<file path="src/rtl/osc_readout.sv">
// Read-side sequencer for the oscillator-count sample memory: sweeps the read port once per
// START and emits a framed byte stream (sync header, samples MSB-first, XOR checksum).
module osc_readout #(
    parameter int unsigned ADD_WIDTH    = 16,
    parameter int unsigned MEM_WIDTH    = 16,
    parameter int unsigned NUM_SAMPLES  = 16384,
    parameter int unsigned READ_LATENCY = 2,
    parameter logic [7:0]  SYNC0        = 8'hA5,
    parameter logic [7:0]  SYNC1        = 8'h5A
) (
    input  logic                 CLOCK,
    input  logic                 RESET,
    input  logic                 START,
    output logic [ADD_WIDTH-1:0] ADDRESS,
    input  logic [MEM_WIDTH-1:0] MEM_DATA,
    output logic [7:0]           TX_BYTE,
    output logic                 TX_VALID,
    input  logic                 TX_READY,
    output logic                 BUSY,
    output logic                 DONE
);

    localparam int unsigned          NUM_BYTES = MEM_WIDTH / 8;
    localparam int unsigned          IDX_W     = $clog2(NUM_BYTES) + 1;
    localparam logic [ADD_WIDTH-1:0] LAST_ADDR = ADD_WIDTH'(NUM_SAMPLES - 1);
    localparam logic [IDX_W-1:0]     LAST_IDX  = IDX_W'(NUM_BYTES - 1);
    localparam logic [2:0]           LAST_LAT  = 3'(READ_LATENCY - 1);

    typedef enum logic [2:0] {
        StIdle,
        StHdr0,
        StHdr1,
        StWait,
        StLoad,
        StSend,
        StCsum,
        StDone
    } state_e;

    state_e               state_q;
    logic [MEM_WIDTH-1:0] shift_q;
    logic [IDX_W-1:0]     byte_idx_q;
    logic [2:0]           lat_cnt_q;
    logic [7:0]           csum_q;

    logic                 xfer;
    logic [MEM_WIDTH-1:0] shift_next;
    logic [7:0]           csum_next;

    assign xfer       = TX_VALID & TX_READY;
    assign shift_next = shift_q << 8;
    assign csum_next  = csum_q ^ TX_BYTE;

    always_ff @(posedge CLOCK) begin
        if (RESET) begin
            state_q    <= StIdle;
            ADDRESS    <= '0;
            TX_BYTE    <= '0;
            TX_VALID   <= 1'b0;
            BUSY       <= 1'b0;
            DONE       <= 1'b0;
            shift_q    <= '0;
            byte_idx_q <= '0;
            lat_cnt_q  <= '0;
            csum_q     <= '0;
        end else begin
            DONE <= 1'b0;
            unique case (state_q)
                StIdle: begin
                    if (START) begin
                        state_q  <= StHdr0;
                        BUSY     <= 1'b1;
                        ADDRESS  <= '0;
                        csum_q   <= '0;
                        TX_BYTE  <= SYNC0;
                        TX_VALID <= 1'b1;
                    end
                end
                StHdr0: begin
                    if (xfer) begin
                        TX_BYTE <= SYNC1;
                        state_q <= StHdr1;
                    end
                end
                StHdr1: begin
                    if (xfer) begin
                        TX_VALID  <= 1'b0;
                        lat_cnt_q <= '0;
                        state_q   <= StWait;
                    end
                end
                // ADDRESS is held here, so the memory pipeline settles on the current word
                StWait: begin
                    lat_cnt_q <= lat_cnt_q + 3'd1;
                    if (lat_cnt_q == LAST_LAT) begin
                        state_q <= StLoad;
                    end
                end
                StLoad: begin
                    shift_q    <= MEM_DATA;
                    TX_BYTE    <= MEM_DATA[MEM_WIDTH-1 -: 8];
                    TX_VALID   <= 1'b1;
                    byte_idx_q <= '0;
                    state_q    <= StSend;
                end
                StSend: begin
                    if (xfer) begin
                        csum_q     <= csum_next;
                        shift_q    <= shift_next;
                        byte_idx_q <= byte_idx_q + 1'b1;
                        if (byte_idx_q == LAST_IDX) begin
                            // Compare before increment so a full address space never wraps
                            if (ADDRESS == LAST_ADDR) begin
                                TX_BYTE <= csum_next;
                                state_q <= StCsum;
                            end else begin
                                ADDRESS   <= ADDRESS + 1'b1;
                                TX_VALID  <= 1'b0;
                                lat_cnt_q <= '0;
                                state_q   <= StWait;
                            end
                        end else begin
                            TX_BYTE <= shift_next[MEM_WIDTH-1 -: 8];
                        end
                    end
                end
                StCsum: begin
                    if (xfer) begin
                        TX_VALID <= 1'b0;
                        DONE     <= 1'b1;
                        state_q  <= StDone;
                    end
                end
                StDone: begin
                    BUSY    <= 1'b0;
                    state_q <= StIdle;
                end
            endcase
        end
    end

endmodule

</file>
<file path="config.mk">
export PLATFORM = asap7
export DESIGN_NAME = osc_readout
export DESIGN_NICKNAME = d
export VERILOG_FILES = /design/src/rtl/osc_readout.sv
export SDC_FILE = /design/constraint.sdc
export NUM_CORES = 1
export LEC_CHECK = 0
export ABC_AREA = 0
export BUFFER_PORTS_ARGS = -buffer_cell BUFx2_ASAP7_75t_R
export CAP_MARGIN = 20
export CORE_MARGIN = 1.5
export CORE_UTILIZATION = 50
export CORNER = TC
export DETAILED_ROUTE_END_ITERATION = 10
export GPL_TIMING_DRIVEN = 1
export PLACE_DENSITY = 0.83
export SLEW_MARGIN = 15
export SYNTH_ARGS = -nofsm -noshare
export SYNTH_HDL_FRONTEND = slang
export SYNTH_SLANG_ARGS = --single-unit
</file>
<file path="constraint.sdc">
# times in ps, capacitances in fF
create_clock -name CLOCK -period 390 [get_ports CLOCK]
set_clock_uncertainty 5 [all_clocks]
set_input_delay 117 -clock CLOCK [delete_from_list [all_inputs] [get_ports CLOCK]]
set_output_delay 117 -clock CLOCK [all_outputs]
set_load 5 [all_outputs]
</file>
Word-level counts from Yosys, hierarchy flattened. Cells that the tools add are included.

Muxes and demuxes: 40. Add/subtract/negate cells: 3. Equality and inequality tests: 20. Bitwise operators: 3. Reduce and logical (&&, ||, !) cells: 17.

Operators by type and width (count): 16-bit two-way mux (4); 8-bit two-way mux (8); 3-bit two-way mux (12); 16-bit case mux with 2 select lines (1); 8-bit case mux with 2 select lines (2); 8-bit case mux with 4 select lines (1); 3-bit case mux with 8 select lines (1); 16-bit by 1-bit adder with 16-bit output, second input constant (1); 16-bit by 14-bit == test with 1-bit output, second input constant (1); 2-bit inequality test, second input constant (8); 5-bit AND reduction (3); 3-bit == test, second input constant (4); 3-bit case mux with 3 select lines (1); 4-bit nonzero test (2); 8-bit bitwise XOR (1); 7-bit AND reduction (1); 3-bit by 1-bit == test with 1-bit output, second input constant (2); 3-bit by 2-bit == test with 1-bit output, second input constant (2); 1-bit two-way mux (6); 6-bit AND reduction (1); 2-bit nonzero test (3); 1-bit case mux with 4 select lines (1); 2-bit case mux with 2 select lines (1); 2-bit AND reduction (2); 13 further kinds (14).

Register bits after elaboration: 51. Bits of input ports: 20. Logic and storage cells: 93. Output and inout bits: 27.

Longest topological paths before layout. Gate-level depths: netlist of run 1.

Depth in word-level cells: 5. Mapped depth: 9. Mapped depth without buffers: 6.

Worst setup path after synthesis of run 1. No wires, ideal clock.

Kind: register -> register. Start: register ADDRESS[4]. End: register ADDRESS[10]. Clock period less this slack: 333.1 ps. Buffers on the path: 2. Setup time: 21.6 ps. Required time: 363.4 ps. Arrival time: 306.5 ps. Cell stages (with the launch flop): 9. Setup slack: 56.9 ps. Path through: DFFHQNx1 OR5x1 OR5x1 BUFx6f OA21x2 OA21x2 BUFx2 AO21x1 OAI21x1.

Longest elaborated chain between the ends: 5. Elaborated cells on any way between the ends: 8. Those cells by class: 1 x add/sub; 2 x eq/ne; 4 x mux; 1 x reduce/logical.

Ends and longest elaborated chain: from (decl) (line 14) `output logic [ADD_WIDTH-1:0] ADDRESS,`; from (signal assigned) (line 117) `ADDRESS <= ADDRESS + 1'b1;`; 16-bit by 1-bit adder with 16-bit output (line 117); 16-bit two-way mux (line 113) `if (ADDRESS == LAST_ADDR) begin`; 16-bit two-way mux (line 111) `if (byte_idx_q == LAST_IDX) begin`; 16-bit two-way mux (line 107) `if (xfer) begin`; 16-bit case mux with 2 select lines (line 68) `unique case (state_q)`.

Several ways; a longest one is shown, not always the timed one. The select of a mux whose other input is x is not followed. A chain may end at the register's enable or synchronous reset.

Worst setup path in the final report of run 1.
Start: register ADDRESS[7]. End: register TX_BYTE[2].

Longest elaborated chain between the ends: 3.

Ends and longest elaborated chain: 16-bit by 14-bit == test with 1-bit output (line 113); 3-bit inequality test (no line); 5-bit AND reduction (no line); to (signal assigned) (line 101) `TX_BYTE <= MEM_DATA[MEM_WIDTH-1 -: 8];`; to (signal assigned) (line 114) `TX_BYTE <= csum_next;`; to (signal assigned) (line 123) `TX_BYTE <= shift_next[MEM_WIDTH-1 -: 8];`; to (decl) (line 16) `output logic [7:0] TX_BYTE,`.

No other way between the ends.

==> load_flow_metrics.sql, run 1 <==
INSERT INTO impl_metrics (metric_group, metric, value, unit) VALUES
('run_status', 'outcome', 'finished, final reports clean', ''),
('synth', 'synth.top_cell.area_share', '33.8', '%'),
('synth', 'number_of_warnings_printed_during_yosys_synthesis', '1', ''),
('grt', 'grt.overflow.total', '0', ''),
('synth', 'number_of_flip_flops_and_latches_in_the_synthesized_netlist', '51', ''),
('floorplanning', 'design.die.area', '153', 'sq um'),
('clocking', 'cts_made_buffers', '5', ''),
('sta', 'clock.fmax', '2.69', 'GHz'),
('synth', 'postSynthAreaPerCell', '0.121', 'sq um'),
('flow_run', 'timing.max_cap.violations', '0', ''),
('synth', 'async_flop_share', '0', '%'),
('clocking', 'worst_skew_pair.late_latency', '64', 'ps'),
('critical_path', 'critical_path_required', '440', 'ps'),
('sta', 'setup_total_negative_slack', '0', 'ps'),
('hold_path', 'hp-class', 'reg -> reg', ''),
('sta', 'hold_viol', '0', ''),
('route', 'm3_wirelength', '439', 'um'),
('power_and_ir_drop', 'totalPowerFinal', '0.000570', 'W'),
('hold_path', 'min_from', 'ADDRESS[15]$_SDFFE_PP0P_', ''),
('floorplanning', 'fp.coreArea', '85.8', 'sq um'),
('final_layout', 'nets', '425', ''),
('placement', 'place_congestion', '0.525', ''),
('sta', 'finalCriticalPeriod', '372', 'ps'),
('clocking', 'maximum_clock_path_buffer_count', '2', ''),
('clocking', 'clk_root_buffer_cell', 'BUFx2', ''),
('synth', 'synth_most_common_cell', 'DFFHQNx1', ''),
('route', 'drc_errors', '0', ''),
('synth', 'post-synth-top-area-cell', 'DFFHQNx1', ''),
('synth', 'ys_top_cells_by_area', 'DFFHQNx1 (34%), OA21x2 (8.3%), OAI21x1 (6.6%)', ''),
('clocking', 'cts_resized', '0', ''),
('grt', 'grt_pass1_vias', '3075', ''),
('synth', 'yosysSeqAreaShare', '33.8', '%'),
('synth', 'count_of_different_cell_masters_after_synthesis', '26', ''),
('critical_path', 'critical_path.startpoint', 'ADDRESS[7]$_SDFFE_PP0P_', ''),
('final_layout', 'register_area', '14.9', 'sq um'),
('synth', 'mappedNetlistNets', '385', ''),
('clocking', 'cts_post_setup_buffers_inserted', '0', ''),
('route', 'drc_marker_count_from_the_first_detailed_route_iteration', '60', ''),
('route', 'drtAntennaViolNets', '0', ''),
('grt', 'grt_pass1_wl', '1.44', 'mm'),
('final_layout', 'antenna-diode-count', '0', ''),
('sta', 'period_share', '95.4', '%'),
('clocking', 'tritoncts', 'done', ''),
('final_layout', 'fillCellCount', '441', ''),
('final_layout', 'multiInputGateArea', '25.4', 'sq um'),
('synth', 'dominant_synthesized_flop_cell', 'DFFHQNx1', ''),
('critical_path', 'timing.critical_path.arrival', '422', 'ps'),
('placement', 'place.port_buffers', '46', ''),
('placement', 'hpwlAfterDp', '667', 'um'),
('floorplanning', 'die_height', '12.4', 'um'),
('route', 'via_per_inst', '7.26', ''),
('sta', 'max_slew.worst_pin.slew', '123', 'ps'),
('clocking', 'cts_sinks', '51', ''),
('power_and_ir_drop', 'vdd_ir_drop_max', '4190', 'uV'),
('sta', 'final_setup_violation_count', '0', ''),
('clocking', 'clkTransAtPathRegs', '50', 'ps'),
('sta', 'rsz0062_at_grt', 'false', ''),
('clocking', 'cts_hold_buf', '0', ''),
('final_layout', 'final_core_utilization', '57.5', '%'),
('critical_path', 'worstSetupStartpointType', 'flop', ''),
('critical_path', 'critical_path.endpoint_type', 'flop', ''),
('route', 'drt_pre_antenna_iters', '4', ''),
('final_layout', 'drive_above_1_share', '33.0', '%'),
('grt', 'grt_start_max_net_pins', '22', ''),
('synth', 'synth.cell_area', '44.0', 'sq um'),
('route', 'num_vias', '3440', ''),
('route', 'postRouteWirelength', '898', 'um'),
('floorplanning', 'pin_count', '47', ''),
('power_and_ir_drop', 'pwr_density_cell', '11600', 'mW/mm^2'),
('grt', 'grt_use_total', '7.05', '%'),
('final_layout', 'area_growth_synth_to_finish', '12.0', '%');
worst paths after layout:
check	end	slack [ps]	depth (start not counted)
worst min register to register	ADDRESS[15]$_SDFFE_PP0P_	45	1
worst max-delay path	TX_BYTE[2]$_SDFFE_PP0P_	18	6
worst min-delay path	ADDRESS[15]$_SDFFE_PP0P_	45	1
worst max register to register	TX_BYTE[2]$_SDFFE_PP0P_	18	6
cell type report:
type	count	share of cell area, %
inverters	41	3.63
clock buffers	6	1.63
repair buffers	57	8.75
clock inverters	2	0.414
flip-flops and latches	51	30.1
multi-input cells	249	51.4
well taps	68	4.02
cells by family (layout without fill, tap and decap cells):
kind of cell	after synthesis	count (layout)	synth area share (%)
compound gates	119	119	29.9
xor+xnor	6	6	2.18
buf+inv	65	106	8.64
flops	51	51	33.8
simple gates	124	124	25.6
cells in the final DEF, fill, tap and decap left out:
master,Yosys,final
AND2x2,11,11
AND3x1,15,15
AND4x1,7,7
AO21x1,25,25
AO221x1,1,1
AO22x1,2,2
AO32x1,4,4
AOI21x1,10,10
AOI221x1,5,5
BUFx2,18,51
BUFx24,0,1
BUFx3,3,11
DFFHQNx1,51,51
INVx1,41,41
INVx5,0,2
NAND2x1,28,28
NOR2x1,23,23
OA211x2,10,10
OA21x2,36,36
OA22x2,1,1
OAI21x1,25,25
OR2x2,5,5
OR3x1,21,21
OR4x1,7,7
OR5x1,7,7
XNOR2x2,5,5
XOR2x2,1,1
where the power goes:
group	total, W	internal, W	switching (W)
Sequential	0.000211	0.000190	0.0000204
Clock	0.0000979	0.0000421	0.0000558
Combinational	0.000262	0.000112	0.000149
Total	0.000570	0.000344	0.000226
registers in the layout, summed over array words and instances (netlist names):
name and flops:
BUSY 1, ADDRESS 16, shift_q 8, TX_VALID 1
DONE 1, byte_idx_q 2, lat_cnt_q 3, csum_q 8
TX_BYTE 8, state_q 3
stage by stage:
stage / std cells / setup slack, ps / hold WS, ps / area (sq um)
floorplan: 365 / 56.9 / 45.2 / 44.0
global placement: 466 / 36.3 / 46.5 / 48.3
detailed placement: 466 / 30.9 / 47.5 / 48.3
CTS: 474 / 21.8 / 45.8 / 49.3
global route: 474 / 6.17 / 47.6 / 49.3
finish: 474 / 18.0 / 45.4 / 49.3
layer usage:
| metal | up-vias | GRT usage [%] | part of all wire [%] |
|---|---|---|---|
| M1 | 1346 | - | - |
| M2 | 1829 | 16.0 | 36 |
| M3 | 244 | 14.2 | 49 |
| M4 | 21 | 2.70 | 13 |
| M5 | 0 | 1.40 | 2.7 |
| M6 | 0 | 0 | 0 |
| M7 | - | 0 | 0 |
worst max-delay path, stage by stage (launching register included):
cell,delay [ps]
DFFHQNx1,71
OR5x1,55
OR5x1,71
OAI21x1,36
OAI21x1,52
AOI21x1,47
AOI221x1,27
No activity file was read; power rests on OpenSTA's default activity.
==> inputs of run 2 (changes only) <==
Settings changed: BUFFER_PORTS_ARGS -buffer_cell BUFx2_ASAP7_75t_R to -buffer_cell BUFx3_ASAP7_75t_R.
==> run 2 against run 1 <==
Effect of this change:
- combinational power rose by 3%
- non-clock buffer count stayed put
- highest routed layer unchanged
- count of clock-buffer cells in the layout up 1
- power shrank 1.7%
- sequential cell count unchanged
- global-route usage hardly changed
- clock power down 19%
==> load_flow_metrics.sql, run 2 (synthesis results as in run 1) <==
INSERT INTO impl_metrics (metric_group, metric, value, unit) VALUES
('final_layout', 'area_growth_synth_to_finish', '13.0', '%'),
('critical_path', 'cp_slowest_stage_delay', '73', 'ps'),
('critical_path', 'timing.critical_path.arrival', '419', 'ps'),
('sta', 'finalCriticalPeriod', '372', 'ps'),
('placement', 'hpwlAfterDp', '665', 'um'),
('clocking', 'clkTransAtPathRegs', '47', 'ps'),
('power_and_ir_drop', 'totalPowerFinal', '0.000560', 'W'),
('run_status', 'outcome', 'finished, final reports clean', ''),
('hold_path', 'holdPathStages', '1', ''),
('route', 'postRouteWirelength', '869', 'um'),
('critical_path', 'worstReg2RegStart', 'ADDRESS[5]$_SDFFE_PP0P_', ''),
('clocking', 'cts_post_setup_buffers_inserted', '0', ''),
('critical_path', 'critical_path.startpoint', 'ADDRESS[5]$_SDFFE_PP0P_', ''),
('sta', 'finalMaxSlewViolations', '0', ''),
('grt', 'grt_pass1_vias', '3124', ''),
('route', 'drc_marker_count_from_the_first_detailed_route_iteration', '106', ''),
('final_layout', 'nets', '425', ''),
('critical_path', 'setup.worst_path.class', 'reg -> reg', ''),
('final_layout', 'fillCellCount', '475', ''),
('clocking', 'cts_sinks', '51', ''),
('sta', 'hold_ws', '45.5', 'ps'),
('clocking', 'maximum_clock_path_buffer_count', '2', ''),
('placement', 'place_congestion', '0.521', ''),
('critical_path', 'worstSetupStartpointType', 'flop', ''),
('critical_path', 'rr_worst_depth', '6', ''),
('sta', 'period_share', '95.4', '%'),
('critical_path', 'regToRegSetupSlack', '18', 'ps'),
('critical_path', 'critical_path.endpoint_type', 'flop', ''),
('placement', 'place.port_buffers', '46', ''),
('final_layout', 'mostFrequentLayoutCells', 'BUFx3 (57), DFFHQNx1 (51), INVx1 (41)', ''),
('critical_path', 'critical_path_maximum_fanout', '13', ''),
('floorplanning', 'num_rows', '34', ''),
('sta', 'max_slew.worst_pin.slew', '121', 'ps'),
('clocking', 'cts_hold_buf', '0', ''),
('critical_path', 'worstReg2RegEnd', 'TX_BYTE[7]$_SDFFE_PP0P_', ''),
('floorplanning', 'design.die.area', '153', 'sq um'),
('route', 'avgRoutedWirePerCell', '1.83', 'um'),
('power_and_ir_drop', 'power.leakage', '47.2', 'nW'),
('sta', 'rsz0062_at_grt', 'false', ''),
('floorplanning', 'fp.coreArea', '85.8', 'sq um'),
('clocking', 'cts_resized', '0', ''),
('sta', 'clock.fmax', '2.69', 'GHz'),
('floorplanning', 'pin_count', '47', ''),
('sta', 'max-slew-margin-rel', '62.2', '%'),
('clocking', 'worst_skew_pair.late_latency', '59', 'ps'),
('final_layout', 'drive_above_1_share', '33.0', '%'),
('placement', 'placed_cells', '466', ''),
('sta', 'final_setup_violation_count', '0', ''),
('hold_path', 'hp-class', 'reg -> reg', ''),
('route', 'drt_pre_antenna_iters', '2', ''),
('final_layout', 'most_common_cell_after_layout_fill_and_taps_aside', 'BUFx3', ''),
('sta', 'setup_total_negative_slack', '0', 'ps'),
('route', 'm3_wirelength', '424', 'um'),
('critical_path', 'critical_path.slowest_cell', 'DFFHQNx1', ''),
('grt', 'grt_start_max_net_pins', '20', ''),
('grt', 'grt_use_total', '7.03', '%'),
('critical_path', 'path_cells', 'OR5x1 > OR5x1 > OAI21x1 > OAI21x1 > AOI21x1 > AOI221x1', ''),
('clocking', 'tritoncts', 'done', ''),
('critical_path', 'critical_path_required', '437', 'ps'),
('final_layout', 'antenna-diode-count', '0', ''),
('sta', 'hold_viol', '0', ''),
('floorplanning', 'die_w', '12.4', 'um'),
('final_layout', 'stdcell_count', '474', ''),
('final_layout', 'largest_register_ff_count', '16', ''),
('floorplanning', 'die_height', '12.4', 'um'),
('hold_path', 'min_from', 'ADDRESS[15]$_SDFFE_PP0P_', ''),
('grt', 'grt.overflow.total', '0', ''),
('grt', 'grt_pass1_wl', '1.44', 'mm'),
('route', 'via_per_inst', '6.97', ''),
('floorplanning', 'initial_core_util', '51.4', '%'),
('route', 'num_vias', '3303', ''),
('power_and_ir_drop', 'vdd_ir_drop_max', '3150', 'uV'),
('final_layout', 'largest-register', 'ADDRESS', ''),
('power_and_ir_drop', 'pwr_density_cell', '11300', 'mW/mm^2'),
('flow_run', 'timing.max_cap.violations', '0', ''),
('hold_path', 'hold_end', 'ADDRESS[15]$_SDFFE_PP0P_', ''),
('route', 'drtAntennaViolNets', '0', ''),
('route', 'drc_errors', '0', ''),
('clocking', 'clk_root_buffer_cell', 'BUFx2', ''),
('clocking', 'ctsHtreeMaxLevel', '2', ''),
('route', 'm4WireLength', '79', 'um'),
('route', 'wirelength_m2', '343', 'um'),
('clocking', 'cts_made_buffers', '5', '');
## run 2: changes by cell type in the layout (fill, tap and decap cells not counted)
cell,change
INVx3,+1
BUFx3,+46
BUFx2,-46
BUFx24,-1
BUFx10,+1
BUFx4f,+1
INVx5,-2
## run 2: area by class of cell
class / count / area [sq um] / area share, %
inverter: 41 / 1.79 / 3.60
tap: 68 / 1.98 / 3.98
clock buffer: 7 / 0.685 / 1.38
sequential: 51 / 14.9 / 29.9
multi-input combinational: 249 / 25.4 / 51.0
clock inverter: 1 / 0.0729 / 0.146
timing repair buffer: 57 / 4.99 / 10.0
## run 2: how the worst max path moves through the flow
stage               slack [ps]  cells past startpoint                        to
floorplan                   57                      8  ADDRESS[10]$_SDFFE_PP0P_
global route                 8                      6   TX_BYTE[7]$_SDFFE_PP0P_
CTS                         21                      6   TX_BYTE[7]$_SDFFE_PP0P_
finish                      18                      6   TX_BYTE[7]$_SDFFE_PP0P_
global placement            41                      6   ADDRESS[5]$_SDFFE_PP0P_
detailed placement          33                      6   TX_BYTE[5]$_SDFFE_PP0P_
## run 2: critical path, delay by kind of cell (launching register included)
kind | cells | cell delay, ps
flops | 1 | 73
simple gates | 2 | 125
compound gates | 4 | 161
## run 2: layer usage
layer,up-vias,part of all wire [%],GRT usage (%)
M1,1346,-,-
M2,1771,39,16.0
M7,-,0,0
M3,163,49,14.3
M5,0,2.5,1.32
M6,0,0,0
M4,23,9.1,2.59
## run 2: where the power goes
part | internal (W) | total, W | switching, W
Sequential | 0.000190 | 0.000211 | 0.0000208
Clock | 0.0000296 | 0.0000792 | 0.0000496
Combinational | 0.000120 | 0.000270 | 0.000150
Total | 0.000340 | 0.000560 | 0.000220
## run 2: per-stage QoR
stage	utilization, %	area [sq um]	setup WS [ps]
final	58.0	49.8	17.9
after global routing	58.0	49.8	8.48
after CTS	58.0	49.8	21.5
after detailed placement	57.1	49.0	33.1
after global placement	57.1	49.0	40.9
after floorplan	-	44.0	56.9
==> inputs of run 3 (changes only) <==
Settings changed: BUFFER_PORTS_ARGS -buffer_cell BUFx3_ASAP7_75t_R to -buffer_cell BUFx2_ASAP7_75t_R, CAP_MARGIN 20 to unset, MAX_ROUTING_LAYER set to M5.
==> run 3 against run 2 <==
Effect of this change:
- final cell count did not move
- register-to-register slack hardly changed
- global-route usage up 2.2 points
- combinational power shrank 4%
- cell area fell by 0.85%
- wire length grew 1.6%
- sequential share of layout area increased by 0.26 points
- via count is 0.61% higher
- die area unchanged
- critical endpoint is now TX_BYTE[5]$_SDFFE_PP0P_
- largest cell class unchanged
- largest power group unchanged
==> load_flow_metrics.sql, run 3 (synthesis results as in run 1) <==
INSERT INTO impl_metrics (metric_group, metric, value, unit) VALUES
('final_layout', 'area_growth_synth_to_finish', '12.0', '%'),
('critical_path', 'critical_path.slowest_cell', 'DFFHQNx1', ''),
('critical_path', 'cp_slowest_stage_delay', '72', 'ps'),
('power_and_ir_drop', 'vdd_ir_drop_max', '3640', 'uV'),
('critical_path', 'cpLargestDelayFamily', 'compound AO/OA/AOI/OAI gates', ''),
('critical_path', 'worstSetupPathDepth', '6', ''),
('clocking', 'maximum_clock_path_buffer_count', '2', ''),
('clocking', 'cts_post_setup_buffers_inserted', '0', ''),
('placement', 'detailed_place.area', '48.3', 'sq um'),
('clocking', 'cts_resized', '0', ''),
('clocking', 'cts_hold_buf', '0', ''),
('grt', 'grt_start_max_net_pins', '22', ''),
('sta', 'finalMaxSlewViolations', '0', ''),
('sta', 'finalCriticalPeriod', '374', 'ps'),
('final_layout', 'antenna-diode-count', '0', ''),
('floorplanning', 'fp.coreArea', '85.8', 'sq um'),
('critical_path', 'worstReg2RegStart', 'ADDRESS[6]$_SDFFE_PP0P_', ''),
('final_layout', 'largest-register', 'ADDRESS', ''),
('final_layout', 'largest_register_ff_count', '16', ''),
('final_layout', 'mostFrequentLayoutCells', 'DFFHQNx1 (51), BUFx2 (51), INVx1 (41)', ''),
('critical_path', 'rr_worst_depth', '6', ''),
('sta', 'period_share', '95.8', '%'),
('floorplanning', 'num_rows', '34', ''),
('critical_path', 'path_cells', 'OR5x1 > OR5x1 > OAI21x1 > OAI21x1 > AOI21x1 > AOI221x1', ''),
('grt', 'grt_use_total', '9.21', '%'),
('critical_path', 'worst_setup_path_endpoint', 'TX_BYTE[5]$_SDFFE_PP0P_', ''),
('final_layout', 'fillCellCount', '458', ''),
('floorplanning', 'design.die.area', '153', 'sq um'),
('placement', 'place_congestion', '0.548', ''),
('grt', 'grt_pass1_vias', '3115', ''),
('final_layout', 'finish.instance_area', '49.3', 'sq um'),
('critical_path', 'regToRegSetupSlack', '16', 'ps'),
('sta', 'final_setup_violation_count', '0', ''),
('floorplanning', 'die_w', '12.4', 'um'),
('floorplanning', 'pin_count', '47', ''),
('hold_path', 'min_from', 'ADDRESS[15]$_SDFFE_PP0P_', ''),
('sta', 'post-route-worst-setup-slack', '16.4', 'ps'),
('route', 'drt_pre_antenna_iters', '3', ''),
('placement', 'dpl_ws', '29.5', 'ps'),
('placement', 'place.port_buffers', '46', ''),
('critical_path', 'critical_path_maximum_fanout', '13', ''),
('critical_path', 'critical_path.startpoint', 'ADDRESS[6]$_SDFFE_PP0P_', ''),
('clocking', 'tritoncts', 'done', ''),
('route', 'via_per_inst', '7.01', ''),
('placement', 'hpwlAfterDp', '668', 'um'),
('final_layout', 'drive_above_1_share', '33.0', '%'),
('critical_path', 'setup.worst_path.class', 'reg -> reg', ''),
('clocking', 'cts_sinks', '51', ''),
('route', 'num_vias', '3323', ''),
('clocking', 'cts_made_buffers', '5', ''),
('route', 'postRouteWirelength', '883', 'um'),
('grt', 'grt_pass1_wl', '1.43', 'mm'),
('critical_path', 'worstReg2RegEnd', 'TX_BYTE[5]$_SDFFE_PP0P_', ''),
('floorplanning', 'initial_core_util', '51.4', '%'),
('power_and_ir_drop', 'pwr_density_cell', '11500', 'mW/mm^2'),
('power_and_ir_drop', 'power.leakage', '45.5', 'nW'),
('hold_path', 'hp-class', 'reg -> reg', ''),
('critical_path', 'critical_path_required', '440', 'ps'),
('route', 'drc_marker_count_from_the_first_detailed_route_iteration', '73', ''),
('critical_path', 'timing.critical_path.arrival', '424', 'ps'),
('route', 'avgRoutedWirePerCell', '1.86', 'um'),
('sta', 'setup_total_negative_slack', '0', 'ps'),
('grt', 'grt.overflow.total', '0', ''),
('flow_run', 'timing.max_cap.violations', '0', ''),
('clocking', 'clkTransAtPathRegs', '49', 'ps'),
('run_status', 'outcome', 'finished, final reports clean', ''),
('route', 'drc_errors', '0', ''),
('sta', 'max_slew.worst_pin.slew', '121', 'ps'),
('critical_path', 'worstSetupStartpointType', 'flop', ''),
('clocking', 'worst_skew_pair.late_latency', '61', 'ps'),
('sta', 'hold_viol', '0', ''),
('critical_path', 'crit_buf_inv', '0', ''),
('route', 'drtAntennaViolNets', '0', ''),
('clocking', 'clk_root_buffer_cell', 'BUFx2', ''),
('critical_path', 'critical_path.endpoint_type', 'flop', ''),
('sta', 'rsz0062_at_grt', 'false', ''),
('floorplanning', 'die_height', '12.4', 'um'),
('sta', 'max-slew-margin-rel', '62.1', '%'),
('clocking', 'ctsHtreeMaxLevel', '2', ''),
('sta', 'clock.fmax', '2.68', 'GHz'),
('final_layout', 'nets', '425', ''),
('final_layout', 'final_core_utilization', '57.5', '%');
==> run 3: final cells by class <==
type | instances | area, sq um | share of cell area, %
repair buffers | 57 | 4.32 | 8.75
inverters | 41 | 1.79 | 3.63
clock inverters | 2 | 0.204 | 0.414
flip-flops and latches | 51 | 14.9 | 30.1
clock buffers | 6 | 0.802 | 1.63
well taps | 68 | 1.98 | 4.02
multi-input cells | 249 | 25.4 | 51.4
==> run 3: power by group <==
group,switching [W],internal (W)
clock,0.0000548,0.0000420
sequential,0.0000203,0.000190
combinational,0.000148,0.000112
total,0.000223,0.000344
==> run 3: worst min path at each step <==
stage / endpoint / slack (ps) / depth (start not counted)
floorplan: ADDRESS[15]$_SDFFE_PP0P_ / 45 / 1
global placement: ADDRESS[15]$_SDFFE_PP0P_ / 47 / 1
detailed placement: ADDRESS[15]$_SDFFE_PP0P_ / 48 / 1
CTS: ADDRESS[15]$_SDFFE_PP0P_ / 46 / 1
global route: ADDRESS[15]$_SDFFE_PP0P_ / 49 / 1
finish: ADDRESS[15]$_SDFFE_PP0P_ / 47 / 1
==> run 3: per-stage QoR <==
stage	instances	hold slack, ps	power [W]
floorplan	365	45.2	0.000445
global placement	466	46.5	0.000475
detailed placement	466	47.9	0.000478
CTS	474	46.2	0.000569
global route	474	48.6	0.000586
finish	474	46.8	0.000568
==> run 3: per-layer routing <==
metal  track usage [%]  vias up  wire, um
M1                   -     1346         -
M2                15.8     1787       342
M3                14.6      165       434
M4                2.17       25        79
M5                1.73        0        26
M6                   -        0         0
M7                   -        -         0
==> run 3: worst register-to-register path: cells and delay by family, from the launching register on <==
family / cells / stage delay [ps]
DFF: 1 / 72
AOI/OAI and AO/OA: 4 / 165
and+or+nand+nor: 2 / 127
